File: config.mk
export PLATFORM = asap7
export DESIGN_NAME = obi_mem_arbiter
export DESIGN_NICKNAME = d
export VERILOG_FILES = /design/src/rtl/obi_arb_pkg.sv /design/src/rtl/obi_arb_tag_fifo.sv /design/src/rtl/obi_mem_arbiter.sv
export SDC_FILE = /design/constraint.sdc
export NUM_CORES = 1
export LEC_CHECK = 0
export BUFFER_PORTS_ARGS = -buffer_cell BUFx2_ASAP7_75t_R
export CAP_MARGIN = 30
export CORE_MARGIN = 1.5
export CORE_UTILIZATION = 33
export CORNER = TC
export CTS_CLUSTER_DIAMETER = 40
export DETAILED_ROUTE_END_ITERATION = 10
export PLACE_DENSITY = 0.85
export RECOVER_POWER = 50
export SETUP_SLACK_MARGIN = 10.0
export SYNTH_ARGS = -nofsm -noshare
export SYNTH_HDL_FRONTEND = slang
export SYNTH_SLANG_ARGS = --single-unit
File: constraint.sdc
# times in ps, capacitances in fF
create_clock -name clk_i -period 308 [get_ports clk_i]
set_clock_uncertainty 10 [all_clocks]
set_input_delay 61.6 -clock clk_i [delete_from_list [all_inputs] [get_ports clk_i]]
set_output_delay 61.6 -clock clk_i [all_outputs]
set_load 0.5 [all_outputs]
File: src/rtl/obi_arb_pkg.sv
// Shared types for the two-to-one OBI memory arbiter: FSM states, owner tags
// and a small helper that picks the opposite requester.
package obi_arb_pkg;

  typedef enum logic [1:0] {
    ARB_IDLE       = 2'd0,
    ARB_HOLD_INSTR = 2'd1,
    ARB_HOLD_DATA  = 2'd2
  } arb_state_e;

  typedef enum logic {
    OWNER_INSTR = 1'b0,
    OWNER_DATA  = 1'b1
  } owner_e;

  function automatic owner_e other_owner(input owner_e owner);
    return (owner == OWNER_INSTR) ? OWNER_DATA : OWNER_INSTR;
  endfunction

endpackage

File: src/rtl/obi_arb_tag_fifo.sv
// Owner-tag FIFO: remembers which requester each granted memory access belongs
// to so that in-order responses can be steered back to it.
module obi_arb_tag_fifo
  import obi_arb_pkg::*;
#(
  parameter int unsigned DEPTH = 2
) (
  input  logic   clk_i,
  input  logic   rst_ni,
  input  logic   push_i,
  input  owner_e push_tag_i,
  input  logic   pop_i,
  output logic   full_o,
  output logic   empty_o,
  output owner_e head_o
);

  localparam int unsigned PTR_W = (DEPTH > 1) ? $clog2(DEPTH) : 1;
  localparam int unsigned CNT_W = $clog2(DEPTH + 1);

  owner_e           r_mem [DEPTH];
  logic [PTR_W-1:0] r_wr_ptr;
  logic [PTR_W-1:0] r_rd_ptr;
  logic [CNT_W-1:0] r_cnt;
  logic             w_push;
  logic             w_pop;

  function automatic logic [PTR_W-1:0] ptr_inc(input logic [PTR_W-1:0] ptr);
    return (ptr == PTR_W'(DEPTH - 1)) ? '0 : ptr + 1'b1;
  endfunction

  assign w_push  = push_i && !full_o;
  assign w_pop   = pop_i && !empty_o;
  assign full_o  = (r_cnt == CNT_W'(DEPTH));
  assign empty_o = (r_cnt == '0);
  assign head_o  = r_mem[r_rd_ptr];

  // NOTE: sequential state uses <= so every flop samples pre-edge values.
  always_ff @(posedge clk_i or negedge rst_ni) begin
    if (!rst_ni) begin
      r_wr_ptr <= '0;
      r_rd_ptr <= '0;
      r_cnt    <= '0;
    end else begin
      if (w_push) r_wr_ptr <= ptr_inc(r_wr_ptr);
      if (w_pop)  r_rd_ptr <= ptr_inc(r_rd_ptr);
      case ({w_push, w_pop})
        2'b10:   r_cnt <= r_cnt + 1'b1;
        2'b01:   r_cnt <= r_cnt - 1'b1;
        default: ;
      endcase
    end
  end

  // NOTE: storage is not reset; the reset pointers/count make stale entries unreachable.
  always_ff @(posedge clk_i) begin
    if (w_push) r_mem[r_wr_ptr] <= push_tag_i;
  end

endmodule

File: src/rtl/obi_mem_arbiter.sv
// Round-robin two-to-one OBI arbiter letting the instruction and data ports
// share one single-ported memory, with in-order response routing.
module obi_mem_arbiter
  import obi_arb_pkg::*;
#(
  parameter int unsigned ADDR_WIDTH      = 32,
  parameter int unsigned DATA_WIDTH      = 32,
  parameter int unsigned MAX_OUTSTANDING = 2
) (
  input  logic                    clk_i,
  input  logic                    rst_ni,
  input  logic                    instr_req_i,
  output logic                    instr_gnt_o,
  output logic                    instr_rvalid_o,
  input  logic [ADDR_WIDTH-1:0]   instr_addr_i,
  output logic [DATA_WIDTH-1:0]   instr_rdata_o,
  input  logic                    data_req_i,
  output logic                    data_gnt_o,
  output logic                    data_rvalid_o,
  input  logic                    data_we_i,
  input  logic [DATA_WIDTH/8-1:0] data_be_i,
  input  logic [ADDR_WIDTH-1:0]   data_addr_i,
  input  logic [DATA_WIDTH-1:0]   data_wdata_i,
  output logic [DATA_WIDTH-1:0]   data_rdata_o,
  output logic                    mem_req_o,
  input  logic                    mem_gnt_i,
  input  logic                    mem_rvalid_i,
  output logic                    mem_we_o,
  output logic [DATA_WIDTH/8-1:0] mem_be_o,
  output logic [ADDR_WIDTH-1:0]   mem_addr_o,
  output logic [DATA_WIDTH-1:0]   mem_wdata_o,
  input  logic [DATA_WIDTH-1:0]   mem_rdata_i
);

  localparam int unsigned CNT_W = $clog2(MAX_OUTSTANDING + 1);

  arb_state_e       r_state;
  arb_state_e       w_state_nxt;
  owner_e           prio_q;
  owner_e           w_owner;
  owner_e           w_head;
  logic [CNT_W-1:0] count_q;
  logic             w_owner_req;
  logic             w_can_issue;
  logic             w_grant;
  logic             w_pop;
  logic             w_fifo_full;
  logic             w_fifo_empty;

  // Issue is gated on registered state only, so rvalid never reaches mem_req_o.
  assign w_can_issue = (count_q < CNT_W'(MAX_OUTSTANDING)) && !w_fifo_full;

  // NOTE: every signal gets a default first so no path leaves it unassigned (no latch).
  always_comb begin
    w_owner     = OWNER_INSTR;
    w_state_nxt = ARB_IDLE;
    case (r_state)
      ARB_HOLD_INSTR: w_owner = OWNER_INSTR;
      ARB_HOLD_DATA:  w_owner = OWNER_DATA;
      default: begin
        if (instr_req_i && data_req_i) w_owner = prio_q;
        else if (data_req_i)           w_owner = OWNER_DATA;
      end
    endcase

    w_owner_req = (w_owner == OWNER_DATA) ? data_req_i : instr_req_i;
    mem_req_o   = w_owner_req && w_can_issue;
    w_grant     = mem_req_o && mem_gnt_i;

    if (mem_req_o && !mem_gnt_i)
      w_state_nxt = (w_owner == OWNER_DATA) ? ARB_HOLD_DATA : ARB_HOLD_INSTR;
    else if (r_state != ARB_IDLE && w_owner_req && !w_grant)
      w_state_nxt = r_state;  // held request blocked by the outstanding limit
  end

  always_ff @(posedge clk_i or negedge rst_ni) begin
    if (!rst_ni) begin
      r_state <= ARB_IDLE;
      prio_q  <= OWNER_INSTR;
      count_q <= '0;
    end else begin
      r_state <= w_state_nxt;
      if (w_grant) prio_q <= other_owner(w_owner);
      case ({w_grant, w_pop})
        2'b10:   count_q <= count_q + 1'b1;
        2'b01:   count_q <= count_q - 1'b1;
        default: ;
      endcase
    end
  end

  assign mem_addr_o  = (w_owner == OWNER_DATA) ? data_addr_i  : instr_addr_i;
  assign mem_we_o    = (w_owner == OWNER_DATA) && data_we_i;
  assign mem_be_o    = (w_owner == OWNER_DATA) ? data_be_i    : '1;
  assign mem_wdata_o = (w_owner == OWNER_DATA) ? data_wdata_i : '0;

  assign instr_gnt_o = w_grant && (w_owner == OWNER_INSTR);
  assign data_gnt_o  = w_grant && (w_owner == OWNER_DATA);

  assign w_pop          = mem_rvalid_i && !w_fifo_empty;
  assign instr_rvalid_o = w_pop && (w_head == OWNER_INSTR);
  assign data_rvalid_o  = w_pop && (w_head == OWNER_DATA);
  assign instr_rdata_o  = mem_rdata_i;
  assign data_rdata_o   = mem_rdata_i;

  obi_arb_tag_fifo #(
    .DEPTH(MAX_OUTSTANDING)
  ) u_tag_fifo (
    .clk_i      (clk_i),
    .rst_ni     (rst_ni),
    .push_i     (w_grant),
    .push_tag_i (w_owner),
    .pop_i      (w_pop),
    .full_o     (w_fifo_full),
    .empty_o    (w_fifo_empty),
    .head_o     (w_head)
  );

  a_rvalid_with_pending : assert property (@(posedge clk_i) disable iff (!rst_ni)
    !(mem_rvalid_i && w_fifo_empty))
    else $warning("obi_mem_arbiter: mem_rvalid_i with no outstanding request");

  a_instr_hold_kept : assert property (@(posedge clk_i) disable iff (!rst_ni)
    (r_state == ARB_HOLD_INSTR) |-> instr_req_i)
    else $warning("obi_mem_arbiter: instr_req_i dropped before grant");

  a_data_hold_kept : assert property (@(posedge clk_i) disable iff (!rst_ni)
    (r_state == ARB_HOLD_DATA) |-> data_req_i)
    else $warning("obi_mem_arbiter: data_req_i dropped before grant");

endmodule
# Word-level counts from Yosys, hierarchy flattened

Memories as Yosys holds them, arrays and structs flattened.
Index checks and enable logic that the tools add are counted.

Add/subtract/negate cells: 6
$lt $le $gt $ge: 1
Eq/ne operators: 8
Multiplexer cells: 17
Bitwise gates (word level): 2
Reductions and logical operators: 23

Operators by type and width:

| operator                                          | count |
|---|---|
| 2-to-1 mux 32 bit                                 | 2 |
| logical AND 1 bit                                 | 15 |
| == test 2 bit (second input constant)             | 4 |
| 2-to-1 mux 1 bit                                  | 8 |
| case mux 2 bit (2 select lines)                   | 2 |
| == test 2 x 1 -> 1 bit (second input constant)    | 3 |
| 2-to-1 mux 2 bit                                  | 3 |
| nonzero test 2 bit                                | 3 |
| adder 2 x 1 -> 2 bit (second input constant)      | 2 |
| zero test 1 bit                                   | 4 |
| 2-to-1 mux 4 bit                                  | 1 |
| subtractor 2 x 1 -> 2 bit (second input constant) | 2 |
| adder 1 bit (second input constant)               | 2 |
| zero test 2 bit                                   | 1 |
| < comparator 2 bit (second input constant)        | 1 |
| != test 2 bit (second input constant)             | 1 |
| inverter 1 bit                                    | 2 |
| case mux 1 bit (2 select lines)                   | 1 |

Register bits: 9
Memory bits (writable): 2
Bits of input ports: 139
Output and inout bits: 138
Logic and storage cells: 64
Memories kept: 1

Memory list:

| memory           | depth | bits a word | read ports | clocked after Yosys merged registers in | write ports | line                   | text |
|---|---|---|---|---|---|---|---|
| u_tag_fifo.r_mem | 2     | 1           | 1          | 0                                       | 1           | obi_arb_tag_fifo.sv:21 | `owner_e r_mem [DEPTH];` |

# Logic depth before layout (Yosys ltp)

Gate-level depths: netlist of the first run.

Word-level depth: 10
Mapped depth: 7
Depth with buffers taken out: 5

# Hierarchy

Synthesis of the first run repeated with hierarchy kept, for this count alone.

Cells, all modules: 255
Area, all modules: 24.728 um2

Modules (own cells, without submodules):

| module           | times used | cells an instance | area each (um2) | seq. area each (um2) |
|---|---|---|---|---|
| obi_mem_arbiter  | 1          | 219               | 19.975          | 1.895 |
| obi_arb_tag_fifo | 1          | 36                | 4.753           | 2.100 |

# Least setup slack after synthesis of the first run

Ideal clock, no wire load.

Path type: register to output
Start point: reg r_state[1]
End point: out mem_wdata_o[15]
Arrival: 218.2 ps
Required time: 236.4 ps
Path slack: 18.2 ps
Cell stages (with the launch flop): 6
Path buffers: 2
Cell sequence: DFFASRHQNx1 -> INVx1 -> MAJx2 -> BUFx2 -> BUFx2 -> AND2x2

Word-level cells in the longest chain between the ends: 3
Elaborated cells between the ends (all ways): 4
Classes of those cells: eq/ne: 2; mux: 2

Ends and longest elaborated chain:

| element                                                        | line                  | text |
|---|---|---|
| start, declared                                                | obi_mem_arbiter.sv:37 | `arb_state_e r_state;` |
| start signal, assigned                                         | obi_mem_arbiter.sv:82 | `r_state <= w_state_nxt;` |
| == test 2 bit / == test 2 x 1 -> 1 bit (equally long branches) | obi_mem_arbiter.sv:57 | `case (r_state)` |
| case mux 1 bit (2 select lines) *                              | obi_mem_arbiter.sv:57 |  |
| 2-to-1 mux 32 bit *                                            | obi_mem_arbiter.sv:95 | `assign mem_wdata_o = (w_owner == OWNER_DATA) ? data_wdata_i : '0;` |
| end, declared                                                  | obi_mem_arbiter.sv:31 | `output logic [DATA_WIDTH-1:0] mem_wdata_o,` |

Every way passes the cells marked *; elsewhere a longest branch is shown, timed or not.

# Final worst setup path of the first run

Start point: reg r_state[1]
End point: out mem_addr_o[23]

Word-level cells in the longest chain between the ends: 3
Elaborated cells between the ends (all ways): 4
Classes of those cells: eq/ne: 2; mux: 2

Ends and longest elaborated chain:

| element                                                        | line                  | text |
|---|---|---|
| == test 2 bit / == test 2 x 1 -> 1 bit (equally long branches) | obi_mem_arbiter.sv:57 |  |
| case mux 1 bit (2 select lines) *                              | obi_mem_arbiter.sv:57 |  |
| 2-to-1 mux 32 bit *                                            | obi_mem_arbiter.sv:92 | `assign mem_addr_o = (w_owner == OWNER_DATA) ? data_addr_i : instr_addr_i;` |
| end, declared                                                  | obi_mem_arbiter.sv:30 | `output logic [ADDR_WIDTH-1:0] mem_addr_o,` |

Marks and branches as above.

==> results.json, run 1 <==
{
  "status": "finished with violations",
  "violations": "negative setup slack",
  "worst-path-max-fanout": 14,
  "netlist_top_cells_count": "73 x BUFx2, 69 x AND2x2, 36 x AO21x1",
  "max_clock_freq_ghz": 3.044,
  "dr.pass1.iters": 2,
  "dp_hpwl_um": 777.1,
  "io_pins": 277,
  "start_kind": "flop",
  "ys.flop_type": "DFFASRHQNx1",
  "finalWorstSetupSlack_ps": -20.56,
  "setup.worst_path.start": "r_state[1]",
  "postCtsHoldBufs": 0,
  "rsz0062_at_grt": "true",
  "vias": 2658,
  "vias_per_cell": 5.855,
  "cts_tree": "done",
  "fin_crit_sh_pct": 106.7,
  "tightest_slew_ps": 48.52,
  "fillers": 388,
  "multi_input_area_sq_um": 14.68,
  "regToRegStartpoint": "r_state[1]",
  "synth_async_sr_flop_share_pct": 81.82,
  "cp_slowest_stage_delay_ps": 76,
  "fp.dieH_um": 11.61,
  "synthCells": 248,
  "path_cells": "MAJx2 -> BUFx12f -> AND2x2 -> AO21x1 -> BUFx2",
  "crit_end": "mem_addr_o[23]",
  "cp_data_arrival_time_ps": 257,
  "path_buf_inv": 2,
  "synth_seq_area_share_pct": 16.35,
  "criticalPathCategory": "flop to output port",
  "wl_um": 921,
  "m2Wirelength_um": 307,
  "finalSetupViolCount": 70,
  "syn_area_per_cell_sq_um": 0.09853,
  "wl_m3_um": 382,
  "synth-seq-cells": 11,
  "synth.area.top_cells": "AND2x2 25%, BUFx2 22%, DFFASRHQNx1 14%, AO21x1 13%, XNOR2x2 2.6%",
  "area_growth_pct": 56.56,
  "track_usage_pct": 7.513,
  "portBuffers": 180,
  "area.sequential_sq_um": 3.995,
  "grt_pass1_wl_um": 1321,
  "cts_root_buffer": "BUFx2",
  "synth_top_area_share_pct": 24.70,
  "yosys_warnings": 1,
  "cp.depth": 5,
  "post-place-ws_ps": -11.26,
  "row_count": 31,
  "yosysTopAreaCell": "AND2x2",
  "cts.sinks": 11,
  "cap_violations": 0,
  "powerDensity_mw_per_mm2": 18220,
  "cts.path.max_buffers": 2,
  "die_x_um": 11.61,
  "rr_endpoint": "count_q[1]",
  "cp_top_family": "flip-flops",
  "synthesis.area_sq_um": 24.44,
  "maxSlewViolCount": 0,
  "yosysMostFrequentCell": "BUFx2",
  "slowest_stage": "DFFASRHQNx1",
  "die_area_sq_um": 134.7,
  "wl_m4_um": 102,
  "drc_errors": 0,
  "antenna_cells": 0,
  "vdd_drop_max_uv": 3757,
  "globalplace.congestion": 0.5179,
  "clk_pin_slew_worst_paths_ps": 23,
  "drtIter0Drc": 45,
  "cp.required_ps": 236,
  "hold_violations": 0,
  "clock_latency_ps": 41,
  "synth_cell_types": 26,
  "drt-wirelength-per-cell_um": 2.029,
  "htree_levels": 1,
  "critPathCaptureType": "output port",
  "drive_gt1_share_pct": 77.04,
  "final_antenna_net_count": 0,
  "reg2regPathDepth": 8,
  "r2r_slack_ps": 19,
  "grt-ovfl-total": 0,
  "start_util_pct": 34.00,
  "grt_max_degree": 39,
  "total_power_w": 0.0006971,
  "core_sq_um": 71.86,
  "max_slew_margin_pct": 84.84,
  "layout.nets": 532,
  "power.leakage_nw": 35.18,
  "numCtsBuffers": 3,
  "hp-class": "input port to asynchronous set/reset pin",
  "grt_pass1_vias": 2545,
  "finalCriticalPeriod_ps": 328.6
}
-- registers in the layout, indices dropped and copies added (netlist names) --
register             cells
u_tag_fifo.r_mem         2
u_tag_fifo.r_cnt         2
r_state                  2
u_tag_fifo.r_rd_ptr      1
count_q                  2
u_tag_fifo.r_wr_ptr      1
prio_q                   1
-- power breakdown --
part | internal, W | leakage [nW] | total, W | switching [W]
Clock | 0.0000132 | 0.273 | 0.0000281 | 0.0000149
Combinational | 0.000357 | 32.9 | 0.000575 | 0.000218
Sequential | 0.0000743 | 1.99 | 0.0000936 | 0.0000193
Total | 0.000445 | 35.2 | 0.000697 | 0.000252
-- stage by stage --
stage	setup TNS [ps]	hold slack, ps	utilization [%]	std cells	cell area [sq um]
floorplan	0	30.44	-	256	24.79
global placement	-196.2	45.28	49.48	437	35.56
detailed placement	-269.2	45.36	49.48	437	35.56
CTS	-1343	4.719	51.90	447	37.30
global route	-1967	3.670	53.24	454	38.26
finish	-1200	4.341	53.24	454	38.26
-- layout by cell type, fill, tap and decap left out, types with 5 or more instances in the layout --
cell         synthesis  final
TIEHIx1              1      9
BUFx6f               1      8
OA21x2               6      6
INVx1               11     10
OR2x2                5      5
DFFASRHQNx1          9      9
BUFx2               73    176
AND2x4               0      5
BUFx3                1     24
NAND2x1              6      6
AO21x1              36     35
AND2x2              69     64
-- cells by family (layout without fill, tap and decap cells) --
group	count (synthesis)	after routing	synth area share [%]
compound gates	50	50	20.35
buf+inv	86	222	24.70
other cells	1	9	0.1790
xor+xnor	6	6	4.057
flops	11	11	16.35
simple gates	92	92	33.29
fa+ha+maj	2	2	1.074
-- area by class of cell --
class                      instances  share of cell area (%)
timing repair buffer             207                   43.37
multi-input combinational        150                   38.38
sequential                        11                   10.44
tap                               62                   4.726
inverter                          11                   1.296
tie                                9                   1.029
clock buffer                       4                  0.7622
-- metal layers --
layer | track usage [%] | up-vias | part of all wire (%)
M7 | 0 | - | 0
M6 | 0.9736 | 0 | 1.3
M5 | 4.760 | 32 | 13
M4 | 2.586 | 168 | 11
M3 | 14.53 | 242 | 41
M2 | 14.45 | 1217 | 33
M1 | - | 999 | -
-- timing repair --
item,CTS,global route
pin swaps,6,5
gates resized for setup,21,13
setup buffers,5,4
gates cloned,1,3
endpoints found under the setup margin,71,73
-- how the worst min path moves through the flow --
stage | start | to | slack, ps | depth (start not counted)
floorplan | rst_ni | count_q[0] | 30 | 0
global placement | u_tag_fifo.r_mem[0] | u_tag_fifo.r_mem[0] | 45 | 1
detailed placement | u_tag_fifo.r_mem[0] | u_tag_fifo.r_mem[0] | 45 | 1
CTS | rst_ni | u_tag_fifo.r_cnt[0] | 5 | 1
global route | rst_ni | u_tag_fifo.r_cnt[0] | 4 | 1
finish | rst_ni | u_tag_fifo.r_cnt[0] | 4 | 1
Note: power is estimated with default switching activity, not from simulation.
==> inputs of run 2 (changes only) <==
Settings changed: CORE_ASPECT_RATIO set to 1.25.
==> results.json, run 2 (same netlist as run 1, synthesis figures left out) <==
{
  "max_slew_margin_pct": 84.01,
  "tightest_slew_ps": 51.15,
  "cp_slowest_stage_delay_ps": 65,
  "criticalPathCategory": "flop to output port",
  "row_count": 35,
  "hold_violations": 0,
  "violations": "negative setup slack",
  "clk_pin_slew_worst_paths_ps": 22,
  "numCtsBuffers": 3,
  "grt_pass1_wl_um": 1293,
  "powerDensity_mw_per_mm2": 17720,
  "grt_max_degree": 37,
  "vias": 2620,
  "grt-ovfl-total": 0,
  "cpMostUsedCell": "AO21x1",
  "cp.required_ps": 236,
  "postCtsHoldBufs": 0,
  "final_antenna_net_count": 0,
  "layout.nets": 531,
  "cts_root_buffer": "BUFx2",
  "die_area_sq_um": 135.0,
  "dp_hpwl_um": 797.8,
  "area_growth_pct": 53.76,
  "drt-wirelength-per-cell_um": 1.959,
  "core_sq_um": 72.46,
  "status": "finished with violations",
  "grt_pass1_vias": 2610,
  "finalWorstSetupSlack_ps": -26.22,
  "rsz0062_at_grt": "true",
  "start_kind": "flop",
  "finalCriticalPeriod_ps": 334.2,
  "maxSlewViolCount": 0,
  "globalplace.congestion": 0.5702,
  "worst-path-max-fanout": 23,
  "cts_tree": "done",
  "dpl.cell_count": 444,
  "wl_um": 903,
  "antenna_cells": 0,
  "slowest_stage": "DFFASRHQNx1",
  "finalSetupViolCount": 71,
  "r2r_slack_ps": 28,
  "fin_crit_sh_pct": 108.5,
  "critPathCaptureType": "output port",
  "start_util_pct": 33.72,
  "setup.worst_path.start": "prio_q",
  "max_clock_freq_ghz": 2.992,
  "cap_violations": 0,
  "placed_area_sq_um": 35.71,
  "path_cells": "AO21x1 -> MAJx2 -> BUFx6f -> AND2x2 -> AO21x1 -> BUFx2",
  "reg2regPathDepth": 8,
  "clock_latency_ps": 40,
  "io_pins": 277,
  "dr.pass1.iters": 4,
  "regToRegStartpoint": "r_state[1]",
  "die_x_um": 10.70,
  "cts.sinks": 11,
  "fillers": 369,
  "portBuffers": 180,
  "rr_endpoint": "u_tag_fifo.r_cnt[0]",
  "final_common_cell": "BUFx2",
  "vias_per_cell": 5.683,
  "drc_errors": 0,
  "cp_top_family": "flip-flops",
  "fin_setup_tns_ps": -1412,
  "cp_data_arrival_time_ps": 263,
  "cts.path.max_buffers": 2,
  "fp.dieH_um": 12.62,
  "vdd_drop_max_uv": 3369,
  "power.leakage_nw": 33.71,
  "path_buf_inv": 2,
  "hp-class": "input port to asynchronous set/reset pin",
  "drive_gt1_share_pct": 76.98,
  "cp.depth": 6,
  "drtIter0Drc": 73,
  "multi_input_area_sq_um": 14.38,
  "final_cell_mix": "180 x BUFx2, 69 x AND2x2, 35 x AO21x1, 24 x BUFx3, 10 x INVx1",
  "track_usage_pct": 7.472,
  "area.sequential_sq_um": 3.995,
  "htree_levels": 1,
  "finalInstanceArea_sq_um": 37.57,
  "stdcell_count": 461
}
run 2: cell count changes in the layout (fill, tap and decap cells not counted), sizes merged:
cell	previous run	this run
BUF	211	210
run 2: what timing repair did:
action	4_1_cts	5_1_grt
cloned	0	1
pin swaps	1	1
endpoints found under the setup margin	72	75
setup buffers	6	8
resized for setup	5	6
run 2: worst max-delay path by stage:
stage | to
after floorplan | mem_wdata_o[15]
final | mem_addr_o[21]
after global placement | mem_addr_o[5]
after global routing | mem_addr_o[16]
after CTS | mem_addr_o[21]
after detailed placement | mem_addr_o[21]
run 2: power breakdown:
group          internal, W  switching [W]
registers        0.0000743      0.0000209
clock network    0.0000132      0.0000146
logic             0.000335       0.000208
run 2: stage by stage:
step / util (%) / total power (W) / worst slack, ps / hold slack, ps
after floorplan: - / 0.0004222 / 18.19 / 30.44
after global placement: 49.28 / 0.0005888 / -5.296 / 45.43
after detailed placement: 49.28 / 0.0005951 / -7.293 / 45.85
after CTS: 50.64 / 0.0006407 / -23.97 / 5.696
after global routing: 51.85 / 0.0006960 / -36.59 / 4.008
final: 51.85 / 0.0006657 / -26.22 / 4.859
run 2: area by class of cell:
cell class | instances | area share, %
multi-input combinational | 150 | 38.26
tie | 9 | 1.048
clock buffer | 4 | 0.7761
sequential | 11 | 10.63
timing repair buffer | 206 | 42.53
inverter | 11 | 1.319
tap | 70 | 5.433
run 2: per-layer routing:
layer | track usage (%) | routed length [um] | part of all wire [%]
M7 | 0 | 0 | 0
M6 | 1.003 | 9 | 1.0
M4 | 3.193 | 114 | 13
M2 | 12.37 | 253 | 28
M5 | 5.737 | 119 | 13
M3 | 14.83 | 406 | 45
